This run uses the IHP SG13G2 PDK with a modified .lib file. The gates' delay, capacitance and power values were changed, so the results differ from those of the original IHP SG13G2. The other PDK files (.lef, .gds, wire RC) are unchanged.

## src/rtl/crc16_arbiter.sv

```systemverilog
// Round-robin arbiter sharing one CRC16 engine among NUM_REQ requesters.
// Optional WAIT_DONE timeout is enabled by defining CRC_ARB_TIMEOUT_EN.
module crc16_arbiter #(
  parameter int unsigned NUM_REQ = 4,
  parameter int unsigned MAX_LEN = 8,
  parameter int unsigned TIMEOUT = 64
) (
  input  logic                    clk_in,
  input  logic                    rst,
  input  logic [NUM_REQ-1:0]      req,
  input  logic [4*NUM_REQ-1:0]    req_len,
  input  logic [NUM_REQ-1:0]      wr_valid,
  input  logic [16*NUM_REQ-1:0]   wr_data,
  output logic [NUM_REQ-1:0]      gnt,
  output logic [NUM_REQ-1:0]      done,
  output logic [15:0]             crc_result,
  output logic                    timeout_err,
  output logic                    crc16_start,
  output logic                    crc16_valid,
  output logic [15:0]             data_to_crc,
  input  logic                    crc16_done,
  input  logic [15:0]             data_from_crc,
  output logic                    busy
);
  localparam int unsigned IW       = $clog2(NUM_REQ);
  localparam logic [3:0]  MAX_LEN4 = 4'(MAX_LEN);

  if (NUM_REQ < 2 || NUM_REQ > 8 || MAX_LEN < 1 || MAX_LEN > 15 || TIMEOUT > 127) begin : g_bad_cfg
    $error("crc16_arbiter: parameter out of range");
  end

  typedef enum logic [1:0] {IDLE, STREAM, WAIT_DONE, RESP} state_e;

  state_e             state_q, state_d;
  logic [NUM_REQ-1:0] gnt_q, gnt_d;
  logic [IW-1:0]      gidx_q, gidx_d, last_q, last_d, widx;
  logic               win_found;
  logic [3:0]         len_q, len_d, cnt_q, cnt_d, len_sel;
  logic [15:0]        res_q, res_d, dout_q, dout_d;
  logic               start_q, start_d, valid_q, valid_d;
  logic [3:0]         len_arr [NUM_REQ];
  logic [15:0]        wd_arr  [NUM_REQ];
`ifdef CRC_ARB_TIMEOUT_EN
  localparam logic [6:0] TO7 = 7'(TIMEOUT);
  logic [6:0]         tcnt_q, tcnt_d;
  logic               terr_q, terr_d;
`endif

  for (genvar i = 0; i < NUM_REQ; i++) begin : g_slice
    assign len_arr[i] = req_len[4*i +: 4];
    assign wd_arr[i]  = wr_data[16*i +: 16];
  end

  // Round-robin search starting one past the previous winner.
  always_comb begin
    widx      = last_q;
    win_found = 1'b0;
    for (int unsigned i = 1; i <= NUM_REQ; i++) begin
      if (!win_found && req[IW'((32'(last_q) + i) % NUM_REQ)]) begin
        widx      = IW'((32'(last_q) + i) % NUM_REQ);
        win_found = 1'b1;
      end
    end
    len_sel = (len_arr[widx] > MAX_LEN4) ? MAX_LEN4 : len_arr[widx];
  end

  always_ff @(posedge clk_in or posedge rst) begin
    if (rst) begin
      state_q <= IDLE;
      gnt_q   <= '0;
      gidx_q  <= '0;
      last_q  <= IW'(NUM_REQ - 1);
      len_q   <= '0;
      cnt_q   <= '0;
      res_q   <= '0;
      dout_q  <= '0;
      start_q <= 1'b0;
      valid_q <= 1'b0;
`ifdef CRC_ARB_TIMEOUT_EN
      tcnt_q  <= '0;
      terr_q  <= 1'b0;
`endif
    end else begin
      state_q <= state_d;
      gnt_q   <= gnt_d;
      gidx_q  <= gidx_d;
      last_q  <= last_d;
      len_q   <= len_d;
      cnt_q   <= cnt_d;
      res_q   <= res_d;
      dout_q  <= dout_d;
      start_q <= start_d;
      valid_q <= valid_d;
`ifdef CRC_ARB_TIMEOUT_EN
      tcnt_q  <= tcnt_d;
      terr_q  <= terr_d;
`endif
    end
  end

  always_comb begin
    state_d = state_q;
    gnt_d   = gnt_q;
    gidx_d  = gidx_q;
    last_d  = last_q;
    len_d   = len_q;
    cnt_d   = cnt_q;
    res_d   = res_q;
    dout_d  = dout_q;
    start_d = 1'b0;
    valid_d = 1'b0;
`ifdef CRC_ARB_TIMEOUT_EN
    tcnt_d  = tcnt_q;
    terr_d  = terr_q;
`endif
    unique case (state_q)
      IDLE: begin
        if (win_found) begin
          gnt_d       = '0;
          gnt_d[widx] = 1'b1;
          gidx_d      = widx;
          len_d       = len_sel;
          cnt_d       = '0;
`ifdef CRC_ARB_TIMEOUT_EN
          terr_d      = 1'b0;
`endif
          if (len_sel == 4'd0) begin
            state_d = RESP;
            res_d   = '0;
          end else begin
            state_d = STREAM;
            start_d = 1'b1;
          end
        end
      end
      STREAM: begin
        if (wr_valid[gidx_q]) begin
          dout_d  = wd_arr[gidx_q];
          valid_d = 1'b1;
          cnt_d   = cnt_q + 4'd1;
          if (cnt_q + 4'd1 == len_q) begin
            state_d = WAIT_DONE;
`ifdef CRC_ARB_TIMEOUT_EN
            tcnt_d  = '0;
`endif
          end
        end
      end
      WAIT_DONE: begin
        if (crc16_done) begin
          res_d   = data_from_crc;
          state_d = RESP;
        end
`ifdef CRC_ARB_TIMEOUT_EN
        else if (tcnt_q == TO7) begin
          res_d   = '1;
          terr_d  = 1'b1;
          state_d = RESP;
        end else begin
          tcnt_d  = tcnt_q + 7'd1;
        end
`endif
      end
      RESP: begin
        last_d  = gidx_q;
        gnt_d   = '0;
        state_d = IDLE;
      end
      default: state_d = IDLE;
    endcase
  end

  always_comb begin
    gnt         = gnt_q;
    done        = (state_q == RESP) ? gnt_q : '0;
    crc_result  = res_q;
    crc16_start = start_q;
    crc16_valid = valid_q;
    data_to_crc = dout_q;
    busy        = (state_q != IDLE);
`ifdef CRC_ARB_TIMEOUT_EN
    timeout_err = (state_q == RESP) && terr_q;
`else
    timeout_err = 1'b0;
`endif
  end

endmodule

```

## config.mk

```make
export PLATFORM = ihp-sg13g2
export DESIGN_NAME = crc16_arbiter
export DESIGN_NICKNAME = d
export VERILOG_FILES = /design/src/rtl/crc16_arbiter.sv
export SDC_FILE = /design/constraint.sdc
export NUM_CORES = 1
export LEC_CHECK = 0
export ABC_AREA = 1
export ABC_CLOCK_PERIOD_IN_PS = 2100
export BUFFER_PORTS_ARGS = -buffer_cell sg13g2_buf_1
export CAP_MARGIN = 15
export CORE_ASPECT_RATIO = 2
export CORE_MARGIN = 20
export CORE_UTILIZATION = 55
export DETAILED_ROUTE_END_ITERATION = 10
export LIB_FILES = /design/modified/sg13g2_stdcell_typ_1p20V_25C.lib
export PLACE_DENSITY = 0.95
export SLEW_MARGIN = 40
export SYNTH_ARGS = -nofsm -noshare
export SYNTH_HDL_FRONTEND = slang
export SYNTH_SLANG_ARGS = --single-unit
```

## constraint.sdc

```tcl
create_clock -name clk_in -period 2.1 [get_ports clk_in]
set_input_delay 0.21 -clock clk_in [delete_from_list [all_inputs] [get_ports clk_in]]
set_output_delay 0.21 -clock clk_in [all_outputs]
set_load 0.05 [all_outputs]
```

## ihp-sg13g2_excerpts/config.mk

```make
# From ihp-sg13g2/config.mk (excerpt)
# A value set with ?= is a default, which the design's own settings replace.
export DONT_USE_CELLS += \
sg13g2_lgcp_1 \
sg13g2_sighold \
sg13g2_slgcp_1 \
sg13g2_dfrbp_2
export IO_PLACER_V ?= Metal2
export IO_PLACER_H ?= Metal3
export CORE_MARGIN ?= 17.5
export PLACE_DENSITY ?= 0.65
export MIN_ROUTING_LAYER    ?= Metal2
export MAX_ROUTING_LAYER    ?= Metal5
```

## ihp-sg13g2_excerpts/tech.lef

```lef
# From ihp-sg13g2/lef/sg13g2_tech.lef (excerpt)
LAYER Metal1
  TYPE ROUTING ;
  DIRECTION HORIZONTAL ;
  PITCH 0.42 ;
  WIDTH 0.16 ;
END Metal1
LAYER Metal2
  TYPE ROUTING ;
  DIRECTION VERTICAL ;
  PITCH 0.48 ;
  WIDTH 0.20 ;
END Metal2
LAYER Metal3
  TYPE ROUTING ;
  DIRECTION HORIZONTAL ;
  PITCH 0.42 ;
  WIDTH 0.20 ;
END Metal3
LAYER Metal4
  TYPE ROUTING ;
  DIRECTION VERTICAL ;
  PITCH 0.48 ;
  WIDTH 0.20 ;
END Metal4
LAYER Metal5
  TYPE ROUTING ;
  DIRECTION HORIZONTAL ;
  PITCH 0.42 ;
  WIDTH 0.20 ;
END Metal5
# From ihp-sg13g2/lef/sg13g2_stdcell.lef (excerpt)
SITE CoreSite
  CLASS CORE ;
  SIZE 0.48 BY 3.78 ;
END CoreSite
```

## ihp-sg13g2_excerpts/setRC.tcl

```tcl
# From ihp-sg13g2/setRC.tcl (excerpt)
# kohm/um and pF/um, for estimates until the routed wires are extracted.
set_layer_rc -layer Metal2 -resistance 2.53519E-03 -capacitance 1.69121E-04
set_layer_rc -layer Metal3 -resistance 1.54329E-03 -capacitance 1.82832E-04
set_layer_rc -layer Metal4 -resistance 6.31424E-04 -capacitance 1.66454E-04
set_layer_rc -layer Metal5 -resistance 6.84051E-04 -capacitance 8.57431E-05
set_wire_rc -signal -resistance 2.07259E-03 -capacitance 1.73072E-04
set_wire_rc -clock -resistance 2.48603E-03 -capacitance 1.44812E-04
```

## ihp-sg13g2_excerpts/modified/cells.lib

```liberty
/* modified .lib (not the original values) */
/* Excerpt of the modified library that the flow read. It holds, for a selection of cell families,
   the type with the most total area after synthesis of run 1. It also covers part of the worst
   setup path after synthesis of run 1. Delay tables are given for some arcs of that path, cut to
   the rows and columns near its slews and loads. The other tables are samples, cut to their first
   index points. Everything else is left out. */
/* /design/modified/sg13g2_stdcell_typ_1p20V_25C.lib (modified) */
library (sg13g2_stdcell_typ_1p20V_25C) {
  delay_model : table_lookup;
  capacitive_load_unit (1,pf);
  leakage_power_unit : "1pW";
  time_unit : "1ns";
  voltage_unit : "1V";
  input_threshold_pct_fall : 50;
  input_threshold_pct_rise : 50;
  nom_voltage : 1.2;
  output_threshold_pct_fall : 50;
  output_threshold_pct_rise : 50;
  slew_lower_threshold_pct_fall : 20;
  slew_lower_threshold_pct_rise : 20;
  slew_upper_threshold_pct_fall : 80;
  slew_upper_threshold_pct_rise : 80;
  power_lut_template (POWER_7x7ds1) {
    variable_1 : input_transition_time;
    variable_2 : total_output_net_capacitance;
  }
  lu_table_template (TIMING_DELAY_7x7ds1) {
    variable_1 : input_net_transition;
    variable_2 : total_output_net_capacitance;
  }
  power_lut_template (passive_POWER_7x1ds1) {
    variable_1 : input_transition_time;
  }
  cell (sg13g2_a21oi_1) {
    area : 9.072;
    cell_leakage_power : 120.201;
    pin (Y) {
      direction : "output";
      function : "!((A1*A2)+B1)";
      timing () {
        related_pin : "A1";
        timing_sense : negative_unate;
        timing_type : combinational;
        cell_rise (TIMING_DELAY_7x7ds1) {
          index_1 ("0.0186, 0.0966");
          index_2 ("0.001, 0.0234, 0.039");
          values ( \
            "0.045972, 0.175129, 0.263361", \
            "0.0711948, 0.206939, 0.295587" \
          );
        }
      }
    }
    pin (A1) {
      direction : "input";
      capacitance : 0.00271253;
    }
    pin (A2) {
      direction : "input";
      capacitance : 0.00274454;
    }
    pin (B1) {
      direction : "input";
      capacitance : 0.00259046;
    }
  }
  cell (sg13g2_buf_1) {
    area : 7.2576;
    cell_leakage_power : 170.991;
    pin (X) {
      direction : "output";
      function : "A";
    }
    pin (A) {
      direction : "input";
      capacitance : 0.00291977;
    }
  }
  cell (sg13g2_buf_4) {
    area : 14.5152;
    pin (X) {
      direction : "output";
      function : "A";
      timing () {
        related_pin : "A";
        timing_sense : positive_unate;
        timing_type : combinational;
        cell_fall (TIMING_DELAY_7x7ds1) {
          index_1 ("0.0186, 0.0966, 0.174");
          index_2 ("0.001, 0.0936");
          values ( \
            "0.0424623, 0.0861193", \
            "0.0678947, 0.112237", \
            "0.084677, 0.130438" \
          );
        }
      }
    }
    pin (A) {
      direction : "input";
      capacitance : 0.00477577;
    }
  }
  cell (sg13g2_dfrbpq_1) {
    area : 48.9888;
    cell_leakage_power : 709.617;
    pin (Q) {
      direction : "output";
      function : "IQ";
      timing () {
        related_pin : "CLK";
        timing_sense : non_unate;
        timing_type : rising_edge;
        cell_rise (TIMING_DELAY_7x7ds1) {
          index_1 ("0.0186, 0.0966");
          index_2 ("0.001, 0.0234, 0.039");
          values ( \
            "0.153186, 0.217125, 0.259575", \
            "0.190005, 0.254508, 0.297071" \
          );
        }
      }
    }
    pin (CLK) {
      direction : "input";
      capacitance : 0.00307434;
      internal_power () {
        rise_power (passive_POWER_7x1ds1) {
          index_1 ("0.0186, 0.0966, 0.174");
          values ( \
            "0.0106049, 0.0102341, 0.0102594" \
          );
        }
      }
    }
    pin (D) {
      direction : "input";
      capacitance : 0.00157578;
    }
    pin (RESET_B) {
      direction : "input";
      capacitance : 0.00564619;
    }
    ff (IQ,IQN) {
      clear : "RESET_B'";
      clocked_on : "CLK";
      next_state : "D";
    }
  }
  cell (sg13g2_inv_1) {
    area : 5.4432;
    cell_leakage_power : 103.955;
    pin (Y) {
      direction : "output";
      function : "!(A)";
    }
    pin (A) {
      direction : "input";
      capacitance : 0.00306817;
    }
  }
  cell (sg13g2_inv_4) {
    area : 10.8864;
    pin (Y) {
      direction : "output";
      function : "!(A)";
      timing () {
        related_pin : "A";
        timing_sense : negative_unate;
        timing_type : combinational;
        cell_fall (TIMING_DELAY_7x7ds1) {
          index_1 ("0.0186, 0.0966, 0.174");
          index_2 ("0.001, 0.0936");
          values ( \
            "0.0177284, 0.0786046", \
            "0.0348585, 0.128268", \
            "0.043528, 0.165273" \
          );
        }
      }
    }
    pin (A) {
      direction : "input";
      capacitance : 0.0120066;
    }
  }
  cell (sg13g2_mux2_1) {
    area : 18.144;
    cell_leakage_power : 413.85;
    pin (X) {
      direction : "output";
      function : "(!S*A0)+(S*A1)";
      timing () {
        related_pin : "A0";
        timing_sense : positive_unate;
        timing_type : combinational;
        cell_rise (TIMING_DELAY_7x7ds1) {
          index_1 ("0.0186, 0.0966");
          index_2 ("0.001, 0.0234");
          values ( \
            "0.0653205, 0.123709", \
            "0.0946831, 0.153347" \
          );
        }
      }
    }
    pin (A0) {
      direction : "input";
      capacitance : 0.00275274;
    }
    pin (A1) {
      direction : "input";
      capacitance : 0.00285576;
    }
    pin (S) {
      direction : "input";
      capacitance : 0.00499981;
    }
  }
  cell (sg13g2_nand2_1) {
    area : 7.2576;
    cell_leakage_power : 76.3709;
    pin (Y) {
      direction : "output";
      function : "!(A*B)";
    }
    pin (A) {
      direction : "input";
      capacitance : 0.00372285;
    }
    pin (B) {
      direction : "input";
      capacitance : 0.00384177;
    }
  }
  cell (sg13g2_nand2_2) {
    area : 10.8864;
    pin (Y) {
      direction : "output";
      function : "!(A*B)";
      timing () {
        related_pin : "A";
        timing_sense : negative_unate;
        timing_type : combinational;
        cell_fall (TIMING_DELAY_7x7ds1) {
          index_1 ("0.0186, 0.0966");
          index_2 ("0.001, 0.0468");
          values ( \
            "0.021652, 0.10022", \
            "0.0379581, 0.13251" \
          );
        }
      }
    }
    pin (A) {
      direction : "input";
      capacitance : 0.00721319;
    }
    pin (B) {
      direction : "input";
      capacitance : 0.00736994;
    }
  }
  cell (sg13g2_nor2_1) {
    area : 7.2576;
    cell_leakage_power : 86.2404;
    pin (Y) {
      direction : "output";
      function : "!(A+B)";
      internal_power () {
        related_pin : "B";
        rise_power (POWER_7x7ds1) {
          index_1 ("0.0186, 0.0966, 0.174");
          index_2 ("0.001, 0.0234");
          values ( \
            "0.00218997, 0.00259958", \
            "0.00210819, 0.00235125", \
            "0.00225926, 0.00232957" \
          );
        }
      }
    }
    pin (A) {
      direction : "input";
      capacitance : 0.00279743;
    }
    pin (B) {
      direction : "input";
      capacitance : 0.00268554;
    }
  }
  cell (sg13g2_nor2_2) {
    area : 10.8864;
    pin (Y) {
      direction : "output";
      function : "!(A+B)";
      timing () {
        related_pin : "A";
        timing_sense : negative_unate;
        timing_type : combinational;
        cell_rise (TIMING_DELAY_7x7ds1) {
          index_1 ("0.0186, 0.0966");
          index_2 ("0.001, 0.0234, 0.039");
          values ( \
            "0.0287581, 0.0775282, 0.110639", \
            "0.0457915, 0.0999355, 0.133627" \
          );
        }
      }
    }
    pin (A) {
      direction : "input";
      capacitance : 0.00533905;
    }
    pin (B) {
      direction : "input";
      capacitance : 0.00515597;
    }
  }
  cell (sg13g2_o21ai_1) {
    area : 9.072;
    cell_leakage_power : 148.169;
    pin (Y) {
      direction : "output";
      function : "!((A1+A2)*B1)";
      timing () {
        related_pin : "A1";
        timing_sense : negative_unate;
        timing_type : combinational;
        cell_rise (TIMING_DELAY_7x7ds1) {
          index_1 ("0.0186, 0.0966");
          index_2 ("0.001, 0.0234");
          values ( \
            "0.0554784, 0.18561", \
            "0.0791391, 0.212507" \
          );
        }
      }
      internal_power () {
        related_pin : "B1";
        rise_power (POWER_7x7ds1) {
          index_1 ("0.0186, 0.0966");
          index_2 ("0.001, 0.0234, 0.039");
          values ( \
            "0.00186423, 0.00242956, 0.00242117", \
            "0.00169541, 0.00216974, 0.00221264" \
          );
        }
      }
    }
    pin (A1) {
      direction : "input";
      capacitance : 0.00414701;
    }
    pin (A2) {
      direction : "input";
      capacitance : 0.00410894;
    }
    pin (B1) {
      direction : "input";
      capacitance : 0.00394784;
    }
  }
  cell (sg13g2_tielo) {
    area : 7.2576;
    cell_leakage_power : 58.4265;
    pin (L_LO) {
      direction : "output";
      function : "0";
    }
  }
  cell (sg13g2_xnor2_1) {
    area : 14.5152;
    cell_leakage_power : 167.5;
    pin (Y) {
      direction : "output";
      function : "!(A^B)";
      timing () {
        related_pin : "A";
        timing_sense : non_unate;
        timing_type : combinational;
        cell_rise (TIMING_DELAY_7x7ds1) {
          index_1 ("0.0186, 0.0966, 0.174");
          index_2 ("0.001, 0.0234");
          values ( \
            "0.069627, 0.238611", \
            "0.10488, 0.279786", \
            "0.12678, 0.31535" \
          );
        }
      }
    }
    pin (A) {
      direction : "input";
      capacitance : 0.00657749;
    }
    pin (B) {
      direction : "input";
      capacitance : 0.00595332;
    }
  }
}
```

The following results are with the modified .lib, not the original.
# ---- The excerpt's cells in the synthesized netlist of run 1
# cell count total_area_um2
set synth_cell_usage {}
lappend synth_cell_usage {dfrbpq_1 52 2547.4}
lappend synth_cell_usage {o21ai_1 64 580.6}
lappend synth_cell_usage {nor2_1 51 370.1}
lappend synth_cell_usage {nor2_2 32 348.4}
lappend synth_cell_usage {inv_1 55 299.4}
lappend synth_cell_usage {mux2_1 16 290.3}
lappend synth_cell_usage {nand2_1 31 225.0}
lappend synth_cell_usage {a21oi_1 21 190.5}
lappend synth_cell_usage {nand2_2 15 163.3}
lappend synth_cell_usage {buf_1 15 108.9}
lappend synth_cell_usage {xnor2_1 5 72.6}
lappend synth_cell_usage {buf_4 3 43.5}
lappend synth_cell_usage {inv_4 2 21.8}
lappend synth_cell_usage {tielo 1 7.3}
lappend synth_cell_usage {{other types (14)} 87 939.9}
lappend synth_cell_usage {total 450 6208.9}

# ---- Worst setup path after synthesis of run 1, arc by arc
# No wires, ideal clock.
dict set report synth_path_start {
  path_kind {flip-flop to flip-flop}
  launch_clk_at_ns 0.0000
}
# cell pins edge_in_out input_slew_ns load_pF cell_delay_ns
set synth_path_arcs {}
lappend synth_path_arcs {dfrbpq_1 {CLK -> Q} {rise -> rise} 0.0000 0.0235 0.2084}
lappend synth_path_arcs {inv_4 {A -> Y} {rise -> fall} 0.1013 0.0276 0.0627}
lappend synth_path_arcs {nor2_1 {A -> Y} {fall -> rise} 0.0444 0.0053 0.0550}
lappend synth_path_arcs {nor2_2 {B -> Y} {rise -> fall} 0.0476 0.0099 0.0299}
lappend synth_path_arcs {nand2_2 {A -> Y} {fall -> rise} 0.0231 0.0106 0.0278}
lappend synth_path_arcs {nor2b_2 {B_N -> Y} {rise -> rise} 0.0283 0.0155 0.0921}
lappend synth_path_arcs {nand2_2 {B -> Y} {rise -> fall} 0.0602 0.0071 0.0471}
lappend synth_path_arcs {nand2_2 {A -> Y} {fall -> rise} 0.0292 0.0063 0.0242}
lappend synth_path_arcs {nor2b_2 {B_N -> Y} {rise -> rise} 0.0263 0.0214 0.1042}
lappend synth_path_arcs {nor2_2 {A -> Y} {rise -> fall} 0.0779 0.0320 0.0683}
lappend synth_path_arcs {nand2_2 {A -> Y} {fall -> rise} 0.0512 0.0077 0.0307}
lappend synth_path_arcs {nand2_2 {B -> Y} {rise -> fall} 0.0249 0.0054 0.0352}
lappend synth_path_arcs {nor2_2 {A -> Y} {fall -> rise} 0.0246 0.0101 0.0500}
lappend synth_path_arcs {nand2_2 {A -> Y} {rise -> fall} 0.0448 0.0054 0.0352}
lappend synth_path_arcs {nor2_2 {A -> Y} {fall -> rise} 0.0261 0.0124 0.0556}
lappend synth_path_arcs {nor2b_2 {A -> Y} {rise -> fall} 0.0518 0.0046 0.0245}
lappend synth_path_arcs {buf_4 {A -> X} {fall -> fall} 0.0187 0.0252 0.0539}
lappend synth_path_arcs {nor2b_2 {A -> Y} {fall -> rise} 0.0231 0.0112 0.0456}
lappend synth_path_arcs {buf_8 {A -> X} {rise -> rise} 0.0475 0.0389 0.0577}
lappend synth_path_arcs {buf_16 {A -> X} {rise -> rise} 0.0230 0.0536 0.0466}
lappend synth_path_arcs {nor2b_2 {A -> Y} {rise -> fall} 0.0186 0.0050 0.0182}
lappend synth_path_arcs {nor2_2 {B -> Y} {fall -> rise} 0.0194 0.0016 0.0241}
dict set report synth_capture {
  arrival_ns 1.1968
  required_ns 1.9869
  setup_slack_ns 0.7901
}

The following results are with the modified .lib, not the original.
==> results.txt, run 1 <==
RSZ-0062 raised after global routing -> no
Sequential share of power -> 35.5%
IO buf count -> 149
Post-synthesis net count -> 557
Clock tree buffer depth -> 2
First-pass GRT wire length -> 22.1 mm
Clock Power Share -> 10.1%
Fin crit share -> 78.8%
PostCTS Resize Cnt -> 0
Die W -> 115 µm
Max-cap viol count -> 0
Critical Path Most Common Cell -> nor2_2
WP buf/inv -> 2
Share of cells above drive strength 1 -> 13.0%
Die height -> 190 µm
Slew @ Worst Pin -> 228 ps
CTS Buf Count -> 9
Final Max Slew Viols -> 0
Post-layout nets -> 728
Reg clk slew, reported paths -> 20 ps
Overall power -> 5.88 mW
Wirelength per Cell -> 23.6 µm
Final Setup Violations -> 0
Worst Path Required -> 2100 ps
Hold Path Origin -> crc16_done
Pleak -> 295 nW
Metal3 Routed Length -> 5.25 mm
Routability congestion estimate -> 0.509
Sw Ratio -> 43.8%
# rows -> 39
Worst VDD drop -> 0.0120 V
CTS root buf -> buf_8
# IOs -> 151
Vias -> 3,471
H-Tree Depth -> 3
Peak Freq -> 604 MHz
Total core area -> 11,000 µm²
Clock latency on the worst-skew pair -> 120 ps
Reg-to-Reg Start -> last_q[0]
Synthesized area per cell -> 13.8 µm²
Router iterations before antenna repair -> 5
Seq/Total Area, Yosys -> 41.0%
DRT Wirelength -> 14.7 mm
Pint -> 3.31 mW
Crit Path Category -> reg -> reg
Number of DRC markers in iteration 0 -> 227
Antenna cell count -> 0
Vias in the first global route -> 3,323
Number of setup buffers added after CTS -> 0
Critical-path maximum fanout -> 8
Max-slew headroom -> 90.9%
Yosys reg bits -> 52
Setup TNS Final -> 0 ps
Status -> finished, final reports clean
Largest delay contributor family on the critical path -> simple AND/OR/NAND/NOR gates
DRC viols -> 0
Critical Path, Cell by Cell -> buf_1, nor2_2, nor2_2, nand2_2, nor2b_2, nand2_1, nand2_1, nor2b_2, nor2_2, nand2_2, nand2_2, nor2_2, nand2_2, nor2_2, nor2b_2, nor2b_2, buf_1, nor2b_1, nor2_1
Critical Path End Type -> flop
Vias per Instance -> 5.57
Synth cell types -> 28
Filler instances -> 567
DR top layer -> Metal4
Final antenna-violating net count -> 0
Antenna violations before repair -> 0
Post-Syn Area -> 6210 µm²
Slowest stage delay, CP -> 220 ps
Worst setup SP type -> flop
Crit. Startpoint -> last_q[0]
Gate power share -> 54.4%
Wire length on Metal2 -> 8.62 mm
TritonCTS clock tree -> done
Post-layout min period -> 1650 ps
Setup WS pre-CTS -> 452 ps
GRT Overall Usage -> 9.15%
Worst EP arrival -> 1660 ps
Final HPWL DP -> 12.6 mm
Synthesis-to-layout area growth -> 21.2%
Fin worst setup slack -> 445 ps
CP max stage cell -> dfrbpq_1
P_sw -> 2.58 mW
Synth Warn # -> 1
Max-fanout violation count -> 0
Mapped Cells -> 450
Largest net degree at the start of global routing -> 9
Routed wl Metal4 -> 812 µm
Clock Skews -> 2.61 ps
Die ar. -> 21,900 µm²
PwrDens -> 782 nW/µm²
Hold Crit Class -> in -> reg
CTS Hold Bufs -> 0
Clock sink total -> 52
Hold Vio Cnt, Final -> 0
Initial Util -> 56.2%
TAP cells -> 0
Total grt overflow -> 0
==> kinds of logic (layout without fill, tap and decap cells) <==
group	after synthesis	in the layout	share of synthesized area, %
AOI/OAI and AO/OA	90	90	13.5
xor gates and xnor gates	5	5	1.17
buffers and inverters	80	253	9.38
DFF	52	52	41.0
muxes	16	16	4.68
other	1	1	0.117
and+or+nand+nor	206	206	30.2
==> cell usage after synthesis, drive strengths merged <==
master | count | area [µm²]
a21o | 4 | 50.8
a21oi | 22 | 205
buf | 22 | 254
dfrbpq | 52 | 2550
inv | 58 | 328
mux2 | 16 | 290
nand2 | 46 | 388
nand2b | 6 | 54.4
nand3 | 7 | 63.5
nand3b | 1 | 12.7
nand4 | 1 | 10.9
nor2 | 83 | 719
nor2b | 41 | 426
nor3 | 21 | 198
o21ai | 64 | 581
tielo | 1 | 7.26
xnor2 | 5 | 72.6
==> area by class of cell <==
type	count	area (µm²)	share of cell area [%]
Multi-Input combinational cell	317	3070	40.8
Sequential cell	52	2550	33.8
Timing Repair Buffer	182	1320	17.6
Inverter	58	328	4.36
Clock buffer	13	249	3.30
Tie cell	1	7.26	0.0964
==> power groups by stage <==
stage          Combinational, mW  Clock [mW]  Sequential (mW)
3_5_place_dp                3.18           0             2.10
6_report                    3.20       0.594             2.09
5_1_grt                     3.50       0.640             2.12
3_3_place_gp                3.06           0             2.09
2_1_floorplan               2.08           0             2.61
4_1_cts                     3.20       0.604             2.09
==> sequential cells by signal, indices dropped and copies added, names as in the netlist <==
signal and flops:
cnt_q 4, crc16_start 1, crc16_valid 1, crc_result 16, data_to_crc 16, gidx_q 2
gnt 4, last_q 2, len_q 4, state_q 2
==> layout by cell type, fill, tap and decap left out, types with 2 or more instances in the layout <==
master,Yosys,routed
a21o_1,4,4
a21oi_1,21,21
buf_1,15,181
buf_2,1,5
buf_8,2,9
dfrbpq_1,52,52
inv_1,55,55
inv_4,2,2
mux2_1,16,16
nand2_1,31,31
nand2_2,15,15
nand2b_1,6,6
nand3_1,7,7
nor2_1,51,51
nor2_2,32,32
nor2b_1,26,26
nor2b_2,15,15
nor3_1,20,20
o21ai_1,64,64
xnor2_1,5,5
==> routing by layer <==
layer | up-vias | GRT usage (%)
Metal5 | - | 0
Metal4 | 0 | 0.276
Metal3 | 129 | 11.0
Metal1 | 1814 | -
Metal2 | 1528 | 26.9
==> worst paths after layout <==
kind	to	slack, ps	cells past startpoint
min in group asynchronous	data_to_crc[5]	460	2
hold / removal	state_q[1]	260	3
setup / recovery	crc_result[12]	450	19
setup reg to reg	crc_result[12]	450	19
hold reg to reg	data_to_crc[3]	290	1
max in group asynchronous	data_to_crc[14]	1190	5
==> tightest hold or removal path, cell delays in order <==
cell and delay, ps:
buf_1 40, nand2b_1 60, nand2_1 40
==> per-stage QoR <==
step                      util, %  hold slack [ps]  area, µm²  instances
final                        68.2              263       7530        623
after global routing         68.2              255       7530        623
after CTS                    68.2              255       7530        623
after detailed placement     65.9              284       7280        610
after global placement       65.9              288       7280        610
after floorplan                 -              263       6210        450
Power figures use the tool's default switching activity.
==> run 2, diff against run 1 <==
Settings changed: ABC_AREA 1 to 0, ABC_CLOCK_PERIOD_IN_PS 2100 to 1600, CORE_UTILIZATION 55 to 48, PLACE_DENSITY 0.95 to 0.9.
Clock period 2.1 ns to 1.6 ns, I/O delays scaled along.
The following results are with the modified .lib, not the original.
==> run 2 against run 1 <==
Against the previous run:
- setup slack worse by 290 ps
- first-iteration DRC count down 35%
- largest cell class is now flip-flops and latches
- fmax up 15%
- via count down 27%
==> results.txt, run 2 <==
Critical-path maximum fanout -> 8 (unchanged)
TritonCTS clock tree -> done
Synth cell types -> 33 (+18%)
Final Setup Violations -> 0 (unchanged)
TAP cells -> 0 (unchanged)
Seq/Total Area, Yosys -> 48.7% (+7.7 points)
Total core area -> 10,500 µm² (-4.4%)
Max-cap viol count -> 0 (unchanged)
Total grt overflow -> 0 (unchanged)
GRT Overall Usage -> 8.39% (-0.76 points)
Pleak -> 321 nW (+8.7%)
Post-Syn Area -> 5230 µm² (-16%)
Critical Path Most Common Cell -> buf_1
Post-layout min period -> 1440 ps (-210 ps)
Routed wl Metal4 -> 312 µm (-62%)
Final Max Slew Viols -> 0 (unchanged)
Cell taking the most area after synthesis -> dfrbpq_1
Synthesized area per cell -> 21.2 µm² (+53%)
Metal3 Routed Length -> 4.94 mm (-6.1%)
Most common library cells after synthesis -> dfrbpq_1, o21ai_1, mux4_1
Top post-synthesis cells by area -> dfrbpq_1, mux4_1, mux2_1
Final antenna-violating net count -> 0 (unchanged)
Antenna cell count -> 0 (unchanged)
Synth top area share -> 48.7% (+7.7 points)
CTS Hold Bufs -> 0 (unchanged)
Clock sink total -> 52 (unchanged)
CTS Buf Count -> 9 (unchanged)
Routability congestion estimate -> 0.603 (+18%)
Most common flop cell mapped by yosys -> dfrbpq_1
Worst Path Required -> 1600 ps (-500 ps)
Clock tree buffer depth -> 2 (unchanged)
Share of cells above drive strength 1 -> 4.21% (-8.8 points)
Die W -> 114 µm (-1.1%)
PwrDens -> 985 nW/µm² (+26%)
Peak Freq -> 692 MHz (+15%)
Max-slew headroom -> 88.5% (-2.4 points)
Wirelength per Cell -> 30.1 µm (+28%)
IO buf count -> 149 (unchanged)
Hold Vio Cnt, Final -> 0 (unchanged)
Router iterations before antenna repair -> 4 (-1)
Most common cell after layout, fill and taps aside -> buf_1
CTS root buf -> buf_8
CP max stage cell -> dfrbpq_1
# rows -> 38 (-2.6%)
Clock latency on the worst-skew pair -> 120 ps (about the same)
Status -> finished, final reports clean
Critical Path End Type -> flop
Setup TNS Final -> 0 ps (unchanged)
Number of DRC markers in iteration 0 -> 147 (-35%)
Worst VDD drop -> 0.00915 V (-24%)
Reg clk slew, reported paths -> 20 ps (about the same)
Vias in the first global route -> 2,599 (-22%)
Crit Path Category -> reg -> reg
Post-synthesis net count -> 354 (-36%)
H-Tree Depth -> 3 (unchanged)
Post-layout nets -> 533 (-27%)
Fin crit share -> 90.3% (+12 points)
Slowest stage delay, CP -> 250 ps (+30 ps)
RSZ-0062 raised after global routing -> no
Initial Util -> 49.6% (-6.7 points)
Vias -> 2,518 (-27%)
# IOs -> 151 (unchanged)
First-pass GRT wire length -> 19.0 mm (-14%)
DRC viols -> 0 (unchanged)
Critical Path, Cell by Cell -> mux2_1, a221oi_1, buf_1, buf_1, mux4_1, nor4_2, buf_2, buf_1, o21ai_1
Antenna violations before repair -> 0 (unchanged)
Largest delay contributor family on the critical path -> buffers and inverters
Die height -> 188 µm (-1.4%)
Slew @ Worst Pin -> 288 ps (+60.4 ps)
Mapped Cells -> 247 (-45%)
Wire length on Metal2 -> 7.64 mm (-11%)
Synth Warn # -> 1 (unchanged)
Largest net degree at the start of global routing -> 9 (unchanged)
Commonest cells after routing, fill and taps aside -> buf_1, dfrbpq_1, o21ai_1, mux4_1, mux2_1
Synthesis-to-layout area growth -> 26.6%
Yosys reg bits -> 52 (unchanged)
Vias per Instance -> 5.88 (+5.6%)
Die ar. -> 21,400 µm² (-2.5%)
Worst EP arrival -> 1440 ps (-220 ps)
Most frequent cell after synthesis -> dfrbpq_1
Final HPWL DP -> 11.2 mm (-11%)
DRT Wirelength -> 12.9 mm (-12%)
Worst setup SP type -> flop
Core Util, Final -> 62.8% (-5.4 points)
WP buf/inv -> 4 (+2)
Clock Skews -> 0.977 ps (-1.63 ps)
Hold Crit Class -> in -> reg
Max-fanout violation count -> 0 (unchanged)
## run 2: cell count changes in the layout (fill, tap and decap cells not counted), sizes merged, moves of 16 or more
cell,change
nor3,-19
o21ai,-36
nor2b,-32
a21oi,-17
mux4,+21
inv,-54
a22oi,+16
nor2,-74
nand2,-28
## run 2: final timing paths
kind / from / end / slack [ps] / cells after the start
setup / recovery: last_q[1] / crc_result[3] / 160 / 9
hold / removal: data_from_crc[14] / crc_result[14] / 220 / 3
setup reg to reg: last_q[1] / crc_result[3] / 160 / 9
hold reg to reg: crc_result[10] / crc_result[10] / 290 / 2
max in group asynchronous: rst / data_to_crc[4] / 930 / 4
min in group asynchronous: rst / data_to_crc[13] / 340 / 2
## run 2: cell families (layout without fill, tap and decap cells)
kind of cell              after synthesis  after routing  share of synthesized area, %
AOI/OAI and AO/OA                      57             57                          11.2
xor gates and xnor gates                4              4                          1.11
buffers and inverters                  19            200                          4.02
DFF                                    52             52                          48.7
muxes                                  42             42                          22.6
other                                   1              1                         0.139
and+or+nand+nor                        72             72                          12.2
## run 2: stage by stage
| stage | hold slack, ps | power (mW) | cells | worst slack, ps | instance area, µm² |
|---|---|---|---|---|---|
| 2_1_floorplan | 288 | 5.10 | 247 | 137 | 5230 |
| 3_3_place_gp | 278 | 5.64 | 413 | 161 | 6360 |
| 3_5_place_dp | 284 | 5.76 | 413 | 107 | 6360 |
| 4_1_cts | 211 | 6.56 | 426 | 99.7 | 6600 |
| 5_1_grt | 224 | 6.85 | 428 | 12.4 | 6620 |
| 6_report | 224 | 6.52 | 428 | 155 | 6620 |
## run 2: where the power goes
group | switching, mW | total, mW | internal [mW]
logic | 1.77 | 2.99 | 1.22
clock network | 0.340 | 0.776 | 0.436
registers | 0.294 | 2.75 | 2.46
total | 2.40 | 6.52 | 4.12
## run 2: final cells by class
type	instances	area [µm²]
inverters	4	21.8
clock buffers	13	249
repair buffers	183	1330
fillers	561	3930
flip-flops and latches	52	2550
multi-input cells	175	2470
tie cells	1	7.26
## run 2: metal layers
layer | vias up | track usage, % | share of wire, %
Metal1 | 1338 | - | -
Metal2 | 1122 | 23.9 | 59
Metal3 | 58 | 10.9 | 38
Metal4 | 0 | 0.152 | 2.4
Metal5 | - | 0 | 0
## run 2: timing repair
item,4_1_cts,5_1_grt
gates resized for setup,0,0
setup endpoints to repair,0,8
setup buffers,0,2
## run 2: tightest hold or removal path: stages
cell	delay [ps]
buf_1	40
a22oi_1	70
o21ai_1	40
==> run 3, diff against run 2 <==
Settings changed: PLACE_DENSITY 0.9 to 0.93.
The following results are with the modified .lib, not the original.
==> run 3 against run 2 <==
Against the previous run:
- sequential power hardly changed
- die area stayed put
- setup slack better by 30 ps
- sequential share of layout area is 0.14 points lower
- fmax is 2.1% higher
- register-to-register slack better by 30 ps
- flip-flop and latch count stayed put
- critical path type unchanged
- critical endpoint is now crc_result[8]
==> results.txt, run 3 (synthesis results as in run 2) <==
Routed wl Metal4 -> 423 µm (+36%)
Synthesis-to-layout area growth -> 27.0%
Hold Vio Cnt, Final -> 0 (unchanged)
Wire length on Metal2 -> 7.67 mm (+0.37%)
Initial Util -> 49.6% (unchanged)
Setup WS pre-CTS -> 89.2 ps (-17.7 ps)
Critical Path, Cell by Cell -> mux2_1, a221oi_1, buf_1, buf_1, mux4_1, nor4_2, buf_4, buf_1, o21ai_1
DR top layer -> Metal5
Hold path depth -> 3 (unchanged)
CP max stage cell -> dfrbpq_1
Clock Power Share -> 11.8% (about the same)
DRT Wirelength -> 13.0 mm (+0.47%)
Final Max Slew Viols -> 0 (unchanged)
Worst VDD drop -> 0.00754 V (-18%)
First-pass GRT wire length -> 19.1 mm (+0.38%)
Critical Path End Type -> flop
TritonCTS clock tree -> done
Vias in the first global route -> 2,612 (+0.50%)
# rows -> 38 (unchanged)
Gate power share -> 46.1% (+0.2 points)
RSZ-0062 raised after global routing -> no
GRT Overall Usage -> 8.43% (+0.034 points)
Final Setup Violations -> 0 (unchanged)
Pleak -> 326 nW (+1.6%)
Antenna violations before repair -> 0 (unchanged)
Metal3 Routed Length -> 4.82 mm (-2.3%)
Total core area -> 10,500 µm² (unchanged)
Clock tree buffer depth -> 2 (unchanged)
Vias per Instance -> 5.90 (+0.35%)
CTS Buf Count -> 9 (unchanged)
Worst setup SP type -> flop
Crit. Startpoint -> last_q[1]
IO buf count -> 149 (unchanged)
Non-Filler Instances -> 426 (-0.47%)
Setup TNS Final -> 0 ps (unchanged)
Pint -> 4.14 mW (+0.46%)
Clock latency on the worst-skew pair -> 120 ps (about the same)
FF-to-FF path depth -> 9 (unchanged)
Fin worst setup slack -> 185 ps (+29.7 ps)
Wirelength per Cell -> 30.4 µm (+0.94%)
Critical-path maximum fanout -> 8 (unchanged)
Critical Path Most Common Cell -> buf_1
Max-slew headroom -> 89.1% (+0.54 points)
Clock Skews -> 2.43 ps (+1.45 ps)
Slew @ Worst Pin -> 274 ps (-13.5 ps)
Reg-to-Reg Start -> last_q[1]
Crit Path Category -> reg -> reg
Die ar. -> 21,400 µm² (unchanged)
Post-layout min period -> 1420 ps (-29.7 ps)
Routability congestion estimate -> 0.633 (+5.1%)
Number of cells after detailed placement -> 412 (-0.24%)
TAP cells -> 0 (unchanged)
Number of DRC markers in iteration 0 -> 130 (-12%)
H-Tree Depth -> 3 (unchanged)
Die height -> 188 µm (unchanged)
Die W -> 114 µm (unchanged)
CTS root buf -> buf_8
Total grt overflow -> 0 (unchanged)
Sequential share of power -> 42.2% (about the same)
PwrDens -> 987 nW/µm² (+0.24%)
Commonest cells after routing, fill and taps aside -> buf_1, dfrbpq_1, o21ai_1, mux4_1, mux2_1
# IOs -> 151 (unchanged)
Core Util, Final -> 63.0% (+0.22 points)
Vias -> 2,515 (-0.12%)
Peak Freq -> 707 MHz (+2.1%)
P_sw -> 2.42 mW (+0.84%)
Post-layout nets -> 531 (-0.38%)
Worst Path Required -> 1600 ps (about the same)
Share of cells above drive strength 1 -> 4.69% (+0.49 points)
Antenna cell count -> 0 (unchanged)
Reg clk slew, reported paths -> 20 ps (about the same)
Final HPWL DP -> 11.4 mm (+1.8%)
Min Hold Slack -> 224 ps (+0.615 ps)
Most common cell after layout, fill and taps aside -> buf_1
Router iterations before antenna repair -> 4 (unchanged)
Final antenna-violating net count -> 0 (unchanged)
Slowest stage delay, CP -> 250 ps (about the same)
Fin crit share -> 88.4% (-1.9 points)
DRC viols -> 0 (unchanged)
Worst EP arrival -> 1420 ps (-20 ps)
Largest net degree at the start of global routing -> 9 (unchanged)
Max-cap viol count -> 0 (unchanged)
Sw Ratio -> 36.9% (+0.087 points)
Clock sink total -> 52 (unchanged)
Max-fanout violation count -> 0 (unchanged)
Hold Path Origin -> data_from_crc[9]
Status -> finished, final reports clean
Hold Crit Class -> in -> reg
-- run 3: changes by cell type in the layout (fill, tap and decap cells not counted), sizes merged --
| cell | delta |
|---|---|
| buf | -2 |
-- run 3: critical path: cells and delay by family, from the launching register on --
| kind | cells | cell delay (ps) |
|---|---|---|
| flip-flops | 1 | 250 |
| AO/OA/AOI/OAI | 2 | 220 |
| multiplexers | 2 | 310 |
| AND/OR/NAND/NOR | 1 | 110 |
| buffers and inverters | 4 | 400 |
-- run 3: metal layers --
metal / up-vias / GRT usage [%]
Metal5: - / 0
Metal4: 2 / 0.109
Metal3: 76 / 11.0
Metal2: 1097 / 23.9
Metal1: 1340 / -
-- run 3: worst paths after layout --
check,slack (ps),end
max in group asynchronous,850,data_to_crc[14]
worst max-delay path,180,crc_result[8]
worst min-delay path,220,crc_result[9]
min in group asynchronous,400,len_q[3]
worst max register to register,180,crc_result[8]
worst min register to register,290,crc_result[2]
-- run 3: final cells by class --
| class | instances | area [µm²] |
|---|---|---|
| timing repair buffer | 181 | 1350 |
| inverter | 4 | 21.8 |
| sequential | 52 | 2550 |
| fill | 531 | 3900 |
| tie | 1 | 7.26 |
| clock buffer | 13 | 249 |
| multi-input combinational | 175 | 2470 |
-- run 3: timing repair --
item / 4_1_cts / 5_1_grt
hold endpoints to repair: 0 / 0
gates resized for setup: 0 / 0
hold buffers: 0 / 0
endpoints found under the setup margin: 0 / 2
setup buffers: 0 / 1
-- run 3: through the flow --
step	cell area, µm²	power, mW
2_1_floorplan	5230	5.10
3_3_place_gp	6380	5.66
3_5_place_dp	6380	5.81
4_1_cts	6630	6.59
5_1_grt	6640	6.87
6_report	6640	6.56
-- run 3: power groups by stage --
stage	Sequential [mW]	Combinational (mW)	Clock [mW]
after floorplan	3.36	1.74	0
after global placement	2.75	2.91	0
after detailed placement	2.77	3.03	0
after CTS	2.77	3.03	0.789
after global routing	2.82	3.23	0.831
final	2.77	3.02	0.772
